===== src/rtl/branch_predictor_if.sv =====
// rtl/branch_predictor_if.sv - lookup, update and clear signals of the branch predictor
// Ports (master = next-PC / resolve side, slave = predictor):
//   PF_PC, upd_en, upd_pc, upd_taken, upd_target, btb_clear : master -> slave
//   branch, target_addr, pred_hit                            : slave -> master
interface branch_predictor_if;
    logic [31:0] PF_PC;
    logic        upd_en;
    logic [31:0] upd_pc;
    logic        upd_taken;
    logic [31:0] upd_target;
    logic        btb_clear;
    logic        branch;
    logic [31:0] target_addr;
    logic        pred_hit;

    modport master (
        output PF_PC, upd_en, upd_pc, upd_taken, upd_target, btb_clear,
        input  branch, target_addr, pred_hit
    );

    modport slave (
        input  PF_PC, upd_en, upd_pc, upd_taken, upd_target, btb_clear,
        output branch, target_addr, pred_hit
    );
endinterface


===== src/rtl/branch_predictor.sv =====
// rtl/branch_predictor.sv - direct-mapped BTB with 2-bit saturating direction counters
// Ports:
//   clk : clock, all state changes on the rising edge
//   rst : synchronous active-high reset
//   bp  : branch_predictor_if.slave (combinational lookup of PF_PC, resolved-branch
//         update port, whole-table clear)
module branch_predictor #(
    parameter int IDX_W = 4
) (
    input  logic               clk,
    input  logic               rst,
    branch_predictor_if.slave  bp
);
    localparam int N     = 1 << IDX_W;
    localparam int TAG_W = 30 - IDX_W;

    logic             valid_q [N];
    logic [TAG_W-1:0] tag_q   [N];
    logic [29:0]      tgt_q   [N];
    logic [1:0]       ctr_q   [N];

    // Lookup: purely combinational from PF_PC and the registered table
    logic [IDX_W-1:0] lk_idx;
    logic             lk_hit;

    always_comb begin
        lk_idx = bp.PF_PC[IDX_W+1:2];
        lk_hit = valid_q[lk_idx] && (tag_q[lk_idx] == bp.PF_PC[31:IDX_W+2])
                 && (bp.PF_PC[1:0] == 2'b00);
    end

    assign bp.pred_hit    = lk_hit;
    assign bp.branch      = lk_hit & ctr_q[lk_idx][1];
    assign bp.target_addr = (lk_hit & ctr_q[lk_idx][1]) ? {tgt_q[lk_idx], 2'b00} : 32'h0;

    // Update: compute the single entry write for this cycle
    logic [IDX_W-1:0] upd_idx;
    logic             upd_hit;
    logic             wr_en;
    logic [TAG_W-1:0] tag_d;
    logic [29:0]      tgt_d;
    logic [1:0]       ctr_d;

    always_comb begin
        upd_idx = bp.upd_pc[IDX_W+1:2];
        upd_hit = valid_q[upd_idx] && (tag_q[upd_idx] == bp.upd_pc[31:IDX_W+2]);
        wr_en   = 1'b0;
        tag_d   = tag_q[upd_idx];
        tgt_d   = tgt_q[upd_idx];
        ctr_d   = ctr_q[upd_idx];
        if (bp.upd_en && (bp.upd_pc[1:0] == 2'b00)) begin
            if (upd_hit) begin
                wr_en = 1'b1;
                if (bp.upd_taken) begin
                    ctr_d = (ctr_q[upd_idx] == 2'b11) ? 2'b11 : ctr_q[upd_idx] + 2'd1;
                    tgt_d = bp.upd_target[31:2];
                end else begin
                    ctr_d = (ctr_q[upd_idx] == 2'b00) ? 2'b00 : ctr_q[upd_idx] - 2'd1;
                end
            end else if (bp.upd_taken) begin
                // Allocate over whatever lives at this index, weakly taken
                wr_en = 1'b1;
                tag_d = bp.upd_pc[31:IDX_W+2];
                tgt_d = bp.upd_target[31:2];
                ctr_d = 2'b10;
            end
            // Not-taken miss leaves any aliased entry untouched
        end
    end

    // Targets are word aligned; the low bits carry no information
    logic unused_tgt_lsb;
    assign unused_tgt_lsb = ^bp.upd_target[1:0];

    // Tag and target need no reset: valid=0 masks them
    always_ff @(posedge clk) begin
        if (rst) begin
            for (int i = 0; i < N; i++) begin
                valid_q[i] <= 1'b0;
                ctr_q[i]   <= 2'b00;
            end
        end else if (bp.btb_clear) begin
            for (int i = 0; i < N; i++) begin
                valid_q[i] <= 1'b0;
            end
        end else if (wr_en) begin
            valid_q[upd_idx] <= 1'b1;
            tag_q[upd_idx]   <= tag_d;
            tgt_q[upd_idx]   <= tgt_d;
            ctr_q[upd_idx]   <= ctr_d;
        end
    end
endmodule


===== src/flat_wrapper.sv =====
// flat-port wrapper written by rule: the top's interface ports become plain ports
module branch_predictor_flat 
#(
    parameter int IDX_W = 4
)
  (clk, rst, bp_PF_PC, bp_upd_en, bp_upd_pc, bp_upd_taken, bp_upd_target, bp_btb_clear, bp_branch, bp_target_addr, bp_pred_hit);
  branch_predictor_if bp_i ();
  input  logic clk;
  input  logic rst;
  input wire logic [$bits(bp_i.PF_PC)-1:0] bp_PF_PC;
  input wire logic [$bits(bp_i.upd_en)-1:0] bp_upd_en;
  input wire logic [$bits(bp_i.upd_pc)-1:0] bp_upd_pc;
  input wire logic [$bits(bp_i.upd_taken)-1:0] bp_upd_taken;
  input wire logic [$bits(bp_i.upd_target)-1:0] bp_upd_target;
  input wire logic [$bits(bp_i.btb_clear)-1:0] bp_btb_clear;
  output wire logic [$bits(bp_i.branch)-1:0] bp_branch;
  output wire logic [$bits(bp_i.target_addr)-1:0] bp_target_addr;
  output wire logic [$bits(bp_i.pred_hit)-1:0] bp_pred_hit;
  assign bp_i.PF_PC = bp_PF_PC;
  assign bp_i.upd_en = bp_upd_en;
  assign bp_i.upd_pc = bp_upd_pc;
  assign bp_i.upd_taken = bp_upd_taken;
  assign bp_i.upd_target = bp_upd_target;
  assign bp_i.btb_clear = bp_btb_clear;
  assign bp_branch = bp_i.branch;
  assign bp_target_addr = bp_i.target_addr;
  assign bp_pred_hit = bp_i.pred_hit;
  branch_predictor #(.IDX_W(IDX_W)) u_core (.clk(clk), .rst(rst), .bp(bp_i));
endmodule

===== config.mk =====
export PLATFORM = asap7
export DESIGN_NAME = branch_predictor_flat
export DESIGN_NICKNAME = d
export VERILOG_FILES = /design/src/rtl/branch_predictor_if.sv /design/src/rtl/branch_predictor.sv /design/src/flat_wrapper.sv
export SDC_FILE = /design/constraint.sdc
export NUM_CORES = 1
export LEC_CHECK = 0
export BUFFER_PORTS_ARGS = -buffer_cell BUFx2_ASAP7_75t_R
export CORE_AREA = 1 1 36.8 37
export CORNER = WC
export DETAILED_ROUTE_END_ITERATION = 8
export DIE_AREA = 0 0 37.8 38
export PLACE_DENSITY = 0.82
export SETUP_SLACK_MARGIN = 5.0
export SYNTH_ARGS = -nofsm -noshare
export SYNTH_HDL_FRONTEND = slang
export SYNTH_SLANG_ARGS = --single-unit

===== constraint.sdc =====
# times in ps, capacitances in fF
create_clock -name clk -period 940 [get_ports clk]
set_input_delay 47 -clock clk [delete_from_list [all_inputs] [get_ports clk]]
set_output_delay 47 -clock clk [all_outputs]
set_load 1 [all_outputs]

* Yosys cells after proc, flatten, opt, wreduce, memory -nomap -nowiden *
Memories as Yosys holds them, arrays and structs flattened.
Cells that the tools add are included.

storage, ports and cells
  memories = 4
  output and inout bits = 34
  memory bits (writable) = 944
  input bits = 101
  flip-flop bits (word level) = 0

operators by class
  muxes and demuxes = 46
  add/subtract/negate cells = 2
  eq/ne operators = 5
  reduce and logical (&&, ||, !) cells = 10
  bitwise operators = 17

memory list
  name            words  width  rd ports  clocked after Yosys merged registers in  wr ports  line                    RTL
  u_core.tgt_q    16     30     1         0                                        1         branch_predictor.sv:19  logic [29:0] tgt_q [N];
  u_core.tag_q    16     26     2         0                                        1         branch_predictor.sv:18  logic [TAG_W-1:0] tag_q [N];
  u_core.ctr_q    16     2      2         0                                        16        branch_predictor.sv:20  logic [1:0] ctr_q [N];
  u_core.valid_q  16     1      2         0                                        16        branch_predictor.sv:17  logic valid_q [N];

operators by type and width
  cell                 number
  $mux 26              3
  $mux 30              2
  $eq 26x26->1         2
  $mux 32              1
  $mux 1               31
  $or 1x1->1           16
  $mux 2               7
  $mux 4               2
  $logic_not 2->1      3
  $logic_and 1x1->1    4
  $reduce_and 3->1     1
  $add 2x1->2 const B  1
  $eq 2x2->1 const B   1
  $ne 2x2->1 const B   1
  $reduce_or 2->1      1
  $sub 2x1->2 const B  1
  $and 1x1->1          1
  $ne 1x1->1 const B   1
  $reduce_or 1->1      1

* Logic depth before layout (Yosys ltp) *
Gate-level depths: netlist of run 1.
An unclocked memory read counts as a cell.

  depth in word-level cells = 11
  mapped depth = 18
  mapped depth without buffers = 11

* Worst setup path before layout of run 1 *
No wires, ideal clock.

  path type = input to register
  from = in bp_upd_pc[3]
  to = mem u_core.tag_q[11][22] (netlist bit)
  setup slack = 196.9 ps
  library setup time = 28.2 ps
  data required time = 911.8 ps
  stages on the path = 15
  arrival time = 714.9 ps
  cells stage by stage = BUFx6f > BUFx12f > NAND2x1 > OA211x2 > OR3x1 > AO33x2 > OR5x1 > OR4x1 > OR5x1 > OA31x2 > BUFx6f > BUFx12f > AOI21x1 > BUFx3 > OA21x2

on the way
  longest elaborated chain between the ends = 9

ends and longest elaborated chain
  element                       line                    RTL
  start: declaration            flat_wrapper.sv:12      input wire logic [$bits(bp_i.upd_pc)-1:0] bp_upd_pc;
  $mem_v2 16x26                 --
  $eq 26x26->1                  branch_predictor.sv:46  upd_hit = valid_q[upd_idx] && (tag_q[upd_idx] == bp.upd_pc[31:IDX_W+2]);
  $logic_and 1x1->1             branch_predictor.sv:46
  $mux 1                        branch_predictor.sv:52  if (upd_hit) begin
  $mux 1                        branch_predictor.sv:51  if (bp.upd_en && (bp.upd_pc[1:0] == 2'b00)) begin
  $mux 1                        branch_predictor.sv:86  end else if (wr_en) begin
  $mux 1                        branch_predictor.sv:82  end else if (bp.btb_clear) begin
  $mux 1                        branch_predictor.sv:77  if (rst) begin
  $mux 1 (implied by the code)  branch_predictor.sv:88  tag_q[upd_idx] <= tag_d;
  end: declaration              branch_predictor.sv:18

Several ways; a longest one is shown, not always the timed one.

==> results.md, run 1 <==
* Total global-route track usage at 0.149
* Crit path DAT at 868 ps
* Number of remaining DRC errors at 0
* Nets at 6425
* Asr flop ratio synth at 0
* Die Y-Extent at 38 um
* Fmax at 1090 MHz
* Leakage power at 9350 nW
* Vias in the first global route at 49.1k
* Dpl cell area at 755 um^2
* H-tree levels at 2
* Root Driver: BUFx8
* Drt first pass iters at 5
* Sequential cell area at 275 um^2
* Starting density of the core at 0.594
* Max transition margin at 0.151
* Placed cell count at 6489
* Port Buf Inserts at 130
* Actual slew at the worst max-slew pin at 272 ps
* Die outline width at 37.8 um
* WL per Instance at 2.75 um
* Final Wtd Congestion at 0.646
* Critical path class: reg2out
* M4 wire len at 2710 um
* DR WL M3 at 9250 um
* Seq/Total Area, Yosys at 0.361
* CTS tree: done
* RR Startpoint: u_core.tag_q[11][7]
* # fillers at 6324
* Post-route ant nets at 0
* Drt via density at 8.41
* Max cap viols at 0
* Fin area at 788 um^2
* Placeable Area at 1280 um^2
* Synth warnings at 1
* Ys flop type: DFFHQNx1
* DP HPWL at 11800 um
* Setup slack at placement at 46.0 ps
* Clock Latency Late Sink at 163 ps
* Status: complete, no violations
* IO Count at 135
* Number of diodes at 0
* R2r worst-path depth at 12
* Worst R2R End: u_core.tag_q[2][1]
* Peak supply drop at 1.73 mV
* First DRT Iteration DRCs at 1692
* Worst-case clock buffer depth at 3
* Critical Path Source: u_core.tag_q[15][22]
* Worst setup SP type: flop
* Mapped Area at 763 um^2
* Required time worst endpoint at 893 ps
* Num rows at 133
* CP endpoint: bp_target_addr[11]
* Critical Path Fanout Max at 13
* Clock skew at 26.3 ps
* PwrDens at 2690 nW/um^2
* Period utilization at 0.974
* Die area at 1440 um^2
* TNS Setup at 0 ps
* Final worst slack at 24.8 ps
* Worst reg-to-reg setup slack at 115 ps
* Post-layout min period at 915 ps
* Final Hold Vio Count at 0
* Sink Count at 944
* Synthesized area per cell at 0.120 um^2
* Flops & latches, synth at 944
* RSZ-0062 raised after global routing: no
* Clock-pin slew on the worst setup and hold paths at 25 ps
* Critical path endpoint category: output pin
* # setup viols final at 0
* Fin util at 0.614
* Grt ovf at 0
* Area delta synth->final at 3.34%
* M2 wire length at 5830 um
* Tightest Hold Check Type: in2reg
* Vias post-DR at 56.3k
* Total Wirelength at 18400 um
* Final Non-Filler Cells at 6698
* Num CTS Buffers at 53
* Area of the multi-input gates at 411 um^2
* Max-slew violation count at 0
* Share of post-route cells with drive strength above 1 at 0.237
* Global-route wire length before repair at 27300 um
* Largest net degree at the start of global routing at 97
* Post-synth cell types at 45
* Mapped Cells at 6377
## flip-flops by register name, indices dropped and copies added (netlist names)
signal and count:
u_core.ctr_q 32, u_core.tgt_q 480, u_core.tag_q 416, u_core.valid_q 16
## metrics by stage
stage	hold WS, ps	power [mW]
2_1_floorplan	59.7	1.37
3_3_place_gp	100	1.41
3_5_place_dp	101	1.41
4_1_cts	0.712	2.11
5_1_grt	1.54	2.16
6_report	9.43	2.12
## worst max-delay path, stage by stage, from the launching register on
cell and delay, ps:
DFFHQNx1 99, NAND2x1 19, OA211x2 55, OR3x1 44, OA211x2 55, OR2x6 46, XNOR2x2 44, AND4x2 71
AND5x2 70, AND5x2 72, BUFx12f 43, OA21x2 42, BUFx2 31
## what timing repair did
item,4_1_cts,5_1_grt
hold buffers,112,0
gates cloned,0,0
endpoints found under the setup margin,30,25
gates resized for setup,3,7
hold endpoints to repair,601,0
setup buffers,0,1
## final cells by class
| cell class | instances | share of cell area |
|---|---|---|
| clock buffer | 83 | 0.0274 |
| clock inverter | 13 | 0.00277 |
| inverter | 574 | 0.0322 |
| multi-input combinational | 4271 | 0.521 |
| sequential | 944 | 0.349 |
| tap | 333 | 0.0123 |
| tie | 2 | 0.000111 |
| timing repair buffer | 478 | 0.0551 |
## cell usage after synthesis, types with 4 or more instances
master / number / share of area
AND2x2: 87 / 0.010
AND3x1: 120 / 0.014
AND4x1: 45 / 0.0060
AND5x1: 12 / 0.0018
AO211x2: 13 / 0.0040
AO21x1: 1031 / 0.12
AO21x2: 5 / 0.00067
AO221x1: 5 / 0.00096
AO22x1: 8 / 0.0014
AO32x1: 22 / 0.0034
AOI211x1: 22 / 0.0050
AOI21x1: 34 / 0.0052
AOI22x1: 7 / 0.0013
BUFx12f: 34 / 0.012
BUFx2: 446 / 0.043
BUFx3: 81 / 0.0093
BUFx4f: 4 / 0.00061
BUFx6f: 22 / 0.0042
DFFHQNx1: 944 / 0.36
INVx1: 572 / 0.033
NAND2x1: 678 / 0.078
NOR2x1: 952 / 0.11
NOR3x1: 41 / 0.0086
OA211x2: 620 / 0.095
OA21x2: 111 / 0.015
OA22x2: 11 / 0.0021
OA33x2: 7 / 0.0013
OAI21x1: 51 / 0.0078
OR2x2: 35 / 0.0040
OR3x1: 282 / 0.032
OR4x1: 29 / 0.0039
OR5x1: 4 / 0.00061
XNOR2x2: 20 / 0.0042
XOR2x2: 4 / 0.00084
## per-layer routing
metal	track usage	part of all wire
M3	0.320	0.50
M5	0.0335	0.034
M2	0.335	0.32
M4	0.0317	0.15
M7	0.000270	0.00011
M6	0.000598	0.00043
## worst min path at each step
stage                           end  slack (ps)  cells after the start         startpoint
5_1_grt         u_core.tgt_q[0][24]           2                      4  bp_upd_target[26]
4_1_cts         u_core.tgt_q[2][13]         0.7                      4  bp_upd_target[15]
6_report       u_core.tgt_q[15][13]           9                      4  bp_upd_target[15]
3_5_place_dp      u_core.valid_q[4]         101                      2  u_core.valid_q[4]
3_3_place_gp      u_core.valid_q[2]         100                      2  u_core.valid_q[2]
2_1_floorplan   u_core.tgt_q[0][29]          60                      1  bp_upd_target[31]
## cells by family after synthesis
| group | count (synthesis) | synth area share |
|---|---|---|
| buffers and inverters | 1161 | 0.101 |
| DFF | 944 | 0.361 |
| adders and majority gates | 1 | 0.000172 |
| other | 1 | 0.0000573 |
| and+or+nand+nor | 2290 | 0.269 |
| xor gates and xnor gates | 24 | 0.00505 |
| AOI/OAI and AO/OA | 1956 | 0.263 |
## placed cells by master, fill, tap and decap left out, drive strengths merged, types with 29 or more instances in the layout
cell type / count
NOR3: 41
BUF: 561
AND3: 120
OR3: 282
OR2: 35
AND4: 45
NOR2: 952
AO21: 1036
DFFHQN: 944
AND2: 87
OR4: 29
AOI21: 34
OAI21: 51
OA211: 620
INV: 584
OA21: 111
NAND2: 679
## where the power goes
group | internal, mW | switching [mW]
clock | 0.387 | 0.338
sequential | 1.01 | 0.0392
combinational | 0.169 | 0.169
total | 1.56 | 0.546
No activity file was read; power rests on OpenSTA's default activity.
==> inputs of run 2 (changes only) <==
Settings changed: ABC_AREA set to 1, CORE_AREA 1 1 36.8 37 to 1 1 37.3 37.5, DIE_AREA 0 0 37.8 38 to 0 0 38.3 38.5.
==> results.md, run 2 <==
* Flops & latches, synth at 944
* Die area at 1470 um^2
* CP endpoint: bp_target_addr[15]
* Placeable Area at 1310 um^2
* Switching Share at 0.281
* TNS Setup at 0 ps
* Post-synth top cells: AO21x1 (1784), NOR2x1 (1052), DFFHQNx1 (944), OAI21x1 (784), BUFx2 (425)
* Num CTS Buffers at 53
* IO Count at 135
* Clock Latency Late Sink at 167 ps
* Leakage power at 9300 nW
* Max cap viols at 0
* Status: complete, no violations
* RSZ-0062 raised after global routing: no
* Share of post-route cells with drive strength above 1 at 0.120
* Actual slew at the worst max-slew pin at 303 ps
* Required time worst endpoint at 893 ps
* # setup viols final at 0
* Critical path class: reg2out
* WL per Instance at 3.00 um
* Worst-case clock buffer depth at 3
* First DRT Iteration DRCs at 1250
* Die Y-Extent at 38.5 um
* Nets at 6486
* Clock-pin slew on the worst setup and hold paths at 25 ps
* Max-slew violation count at 0
* Vias post-DR at 58.9k
* Total Wirelength at 20300 um
* Post-synth cell types at 41
* Most frequent cells in the layout: AO21x1 (1784), NOR2x1 (1052), DFFHQNx1 (944)
* Clock share of power at 0.333
* Post-synth top area share at 0.351
* Fin util at 0.618
* M4 wire len at 3450 um
* Reg with most FFs: u_core.tgt_q
* Max transition margin at 0.0530
* Critical Path Fanout Max at 31
* Crit path DAT at 831 ps
* Final Wtd Congestion at 0.638
* Final Hold Vio Count at 0
* Vias in the first global route at 52.2k
* WHS at 9.27 ps
* Global-route wire length before repair at 29900 um
* Area contributors post-synth: DFFHQNx1 (35%), AO21x1 (20%), NOR2x1 (12%)
* Worst setup SP type: flop
* CP peak stage delay at 94 ps
* Max reg flops at 480
* Ys flop type: DFFHQNx1
* Combinational share of power at 0.183
* Design Power at 2.15 mW
* Number of remaining DRC errors at 0
* Crit path top cell by count: NOR2x1
* PwrDens at 2660 nW/um^2
* Synthesized area per cell at 0.122 um^2
* Drt via density at 8.71
* Drt first pass iters at 6
* Most common cell after layout, fill and taps aside: AO21x1
* Grt ovf at 0
* RR Startpoint: u_core.tag_q[9][16]
* Crit path depth at 16
* Num rows at 134
* DP HPWL at 12500 um
* Synth warnings at 1
* Post-layout min period at 878 ps
* R2r worst-path depth at 17
* Int Power at 1.54 mW
* Worst path bufs/invs at 2
* Asr flop ratio synth at 0
* Starting density of the core at 0.598
* Mapped Area at 785 um^2
* Most common cell in the synthesized netlist: AO21x1
* Period utilization at 0.934
* DR WL M3 at 10100 um
* Clock skew at 27.4 ps
* Slowest cell on crit path: DFFHQNx1
* Net Sw Power at 0.606 mW
* Fmax at 1140 MHz
* Worst R2R End: u_core.tag_q[5][25]
* Largest net degree at the start of global routing at 103
* Largest registers: u_core.tgt_q x480, u_core.tag_q x416, u_core.ctr_q x32
* Sink Count at 944
* Post CTS Setup Buffer Count at 0
* Tightest Hold Check Type: in2reg
* Mapped Cells at 6423
* Yosys top cell by area: DFFHQNx1
* Flop pwr share at 0.484
* M2 wire length at 6110 um
* Critical Path Source: u_core.tag_q[7][20]
* Root Driver: BUFx8
* Port Buf Inserts at 130
* Worst reg-to-reg setup slack at 112 ps
* Critical path endpoint category: output pin
* Cts repair resizes at 0
* H-tree levels at 2
* Peak supply drop at 1.54 mV
* Die outline width at 38.3 um
* CTS tree: done
* Total global-route track usage at 0.160
* # fillers at 6436
* Area delta synth->final at 3.24%
* Post-route ant nets at 0
* Cells along the critical path: AO21x1, AO21x1, NAND2x1, NOR2x1, NOR3x1, NOR2x1, NOR2x1, NOR2x1, NAND2x1, NOR2x1, NAND2x1, NOR2x1, NAND3x1, BUFx5, NOR2x1, BUFx2
* Number of diodes at 0
* Cell family with most CP delay: simple AND/OR/NAND/NOR gates
* Seq/Total Area, Yosys at 0.351
## run 2: cell types whose count changed after synthesis, moves of 35 or more
| cell | delta |
|---|---|
| AND3x1 | -60 |
| AND4x1 | -44 |
| AO21x1 | +753 |
| AOI21x1 | +227 |
| INVx1 | -297 |
| NAND2x1 | -340 |
| NAND3x1 | +35 |
| NOR2x1 | +100 |
| OA211x2 | -615 |
| OA21x2 | -60 |
| OAI21x1 | +733 |
| OR3x1 | -275 |
## run 2: power by group through the flow
stage	Combinational (mW)	Clock, mW	Sequential [mW]
2_1_floorplan	0.335	0	1.07
3_3_place_gp	0.374	0	1.07
3_5_place_dp	0.378	0	1.07
4_1_cts	0.388	0.713	1.04
5_1_grt	0.407	0.739	1.05
6_report	0.394	0.717	1.04
## run 2: through the flow
stage	setup slack [ps]	cells	instance area, um^2
floorplan	255	6424	785
global placement	21.2	6529	777
detailed placement	18.7	6529	777
CTS	69.8	6764	810
global route	31.7	6765	810
finish	61.6	6765	810
## run 2: how the worst min path moves through the flow
stage | start | end | slack [ps] | cells after the start
floorplan | bp_upd_target[31] | u_core.tgt_q[0][29] | 60 | 1
global placement | u_core.valid_q[7] | u_core.valid_q[7] | 77 | 1
detailed placement | u_core.valid_q[4] | u_core.valid_q[4] | 79 | 1
CTS | bp_upd_target[18] | u_core.tgt_q[3][16] | 0.1 | 4
global route | bp_upd_target[28] | u_core.tgt_q[5][26] | 0.1 | 4
finish | bp_upd_target[28] | u_core.tgt_q[5][26] | 9 | 4
## run 2: tightest hold or removal path, delay by kind of cell
family / cells / cell delay, ps
compound gates: 1 / 41
buf+inv: 3 / 102
## run 2: layout make-up
class                           count  area (um^2)  share of cell area
Clock buffer                       79         20.5              0.0253
Clock inverter                     20         2.77             0.00342
Inverter                          282         12.9              0.0159
Multi-Input combinational cell   4615          447               0.551
Sequential cell                   944          275               0.340
Tap cell                          336         9.80              0.0121
Tie cell                            2       0.0875            0.000108
Timing Repair Buffer              487         42.1              0.0520
## run 2: logic make-up after synthesis
logic type / Yosys count / share of synthesized area
buffers and inverters: 863 / 0.0798
AND/OR/NAND/NOR: 1665 / 0.197
XOR/XNOR: 5 / 0.00104
AO/OA/AOI/OAI: 2944 / 0.371
adder cells (fa/ha/maj): 1 / 0.000167
other: 1 / 0.0000558
flip-flops: 944 / 0.351
## run 2: repair_timing
item	in CTS	in global routing
endpoints found under the setup margin	0	0
hold buffers	136	1
endpoints found under the hold margin	752	1
## run 2: layer usage
metal / global-route usage / part of all wire / vias up
M2: 0.366 / 0.30 / 31700
M1: - / - / 21600
M4: 0.0403 / 0.17 / 467
M6: 0 / 0.00069 / 0
M5: 0.0314 / 0.030 / 16
M3: 0.340 / 0.50 / 5162
M7: 0 / 0 / -
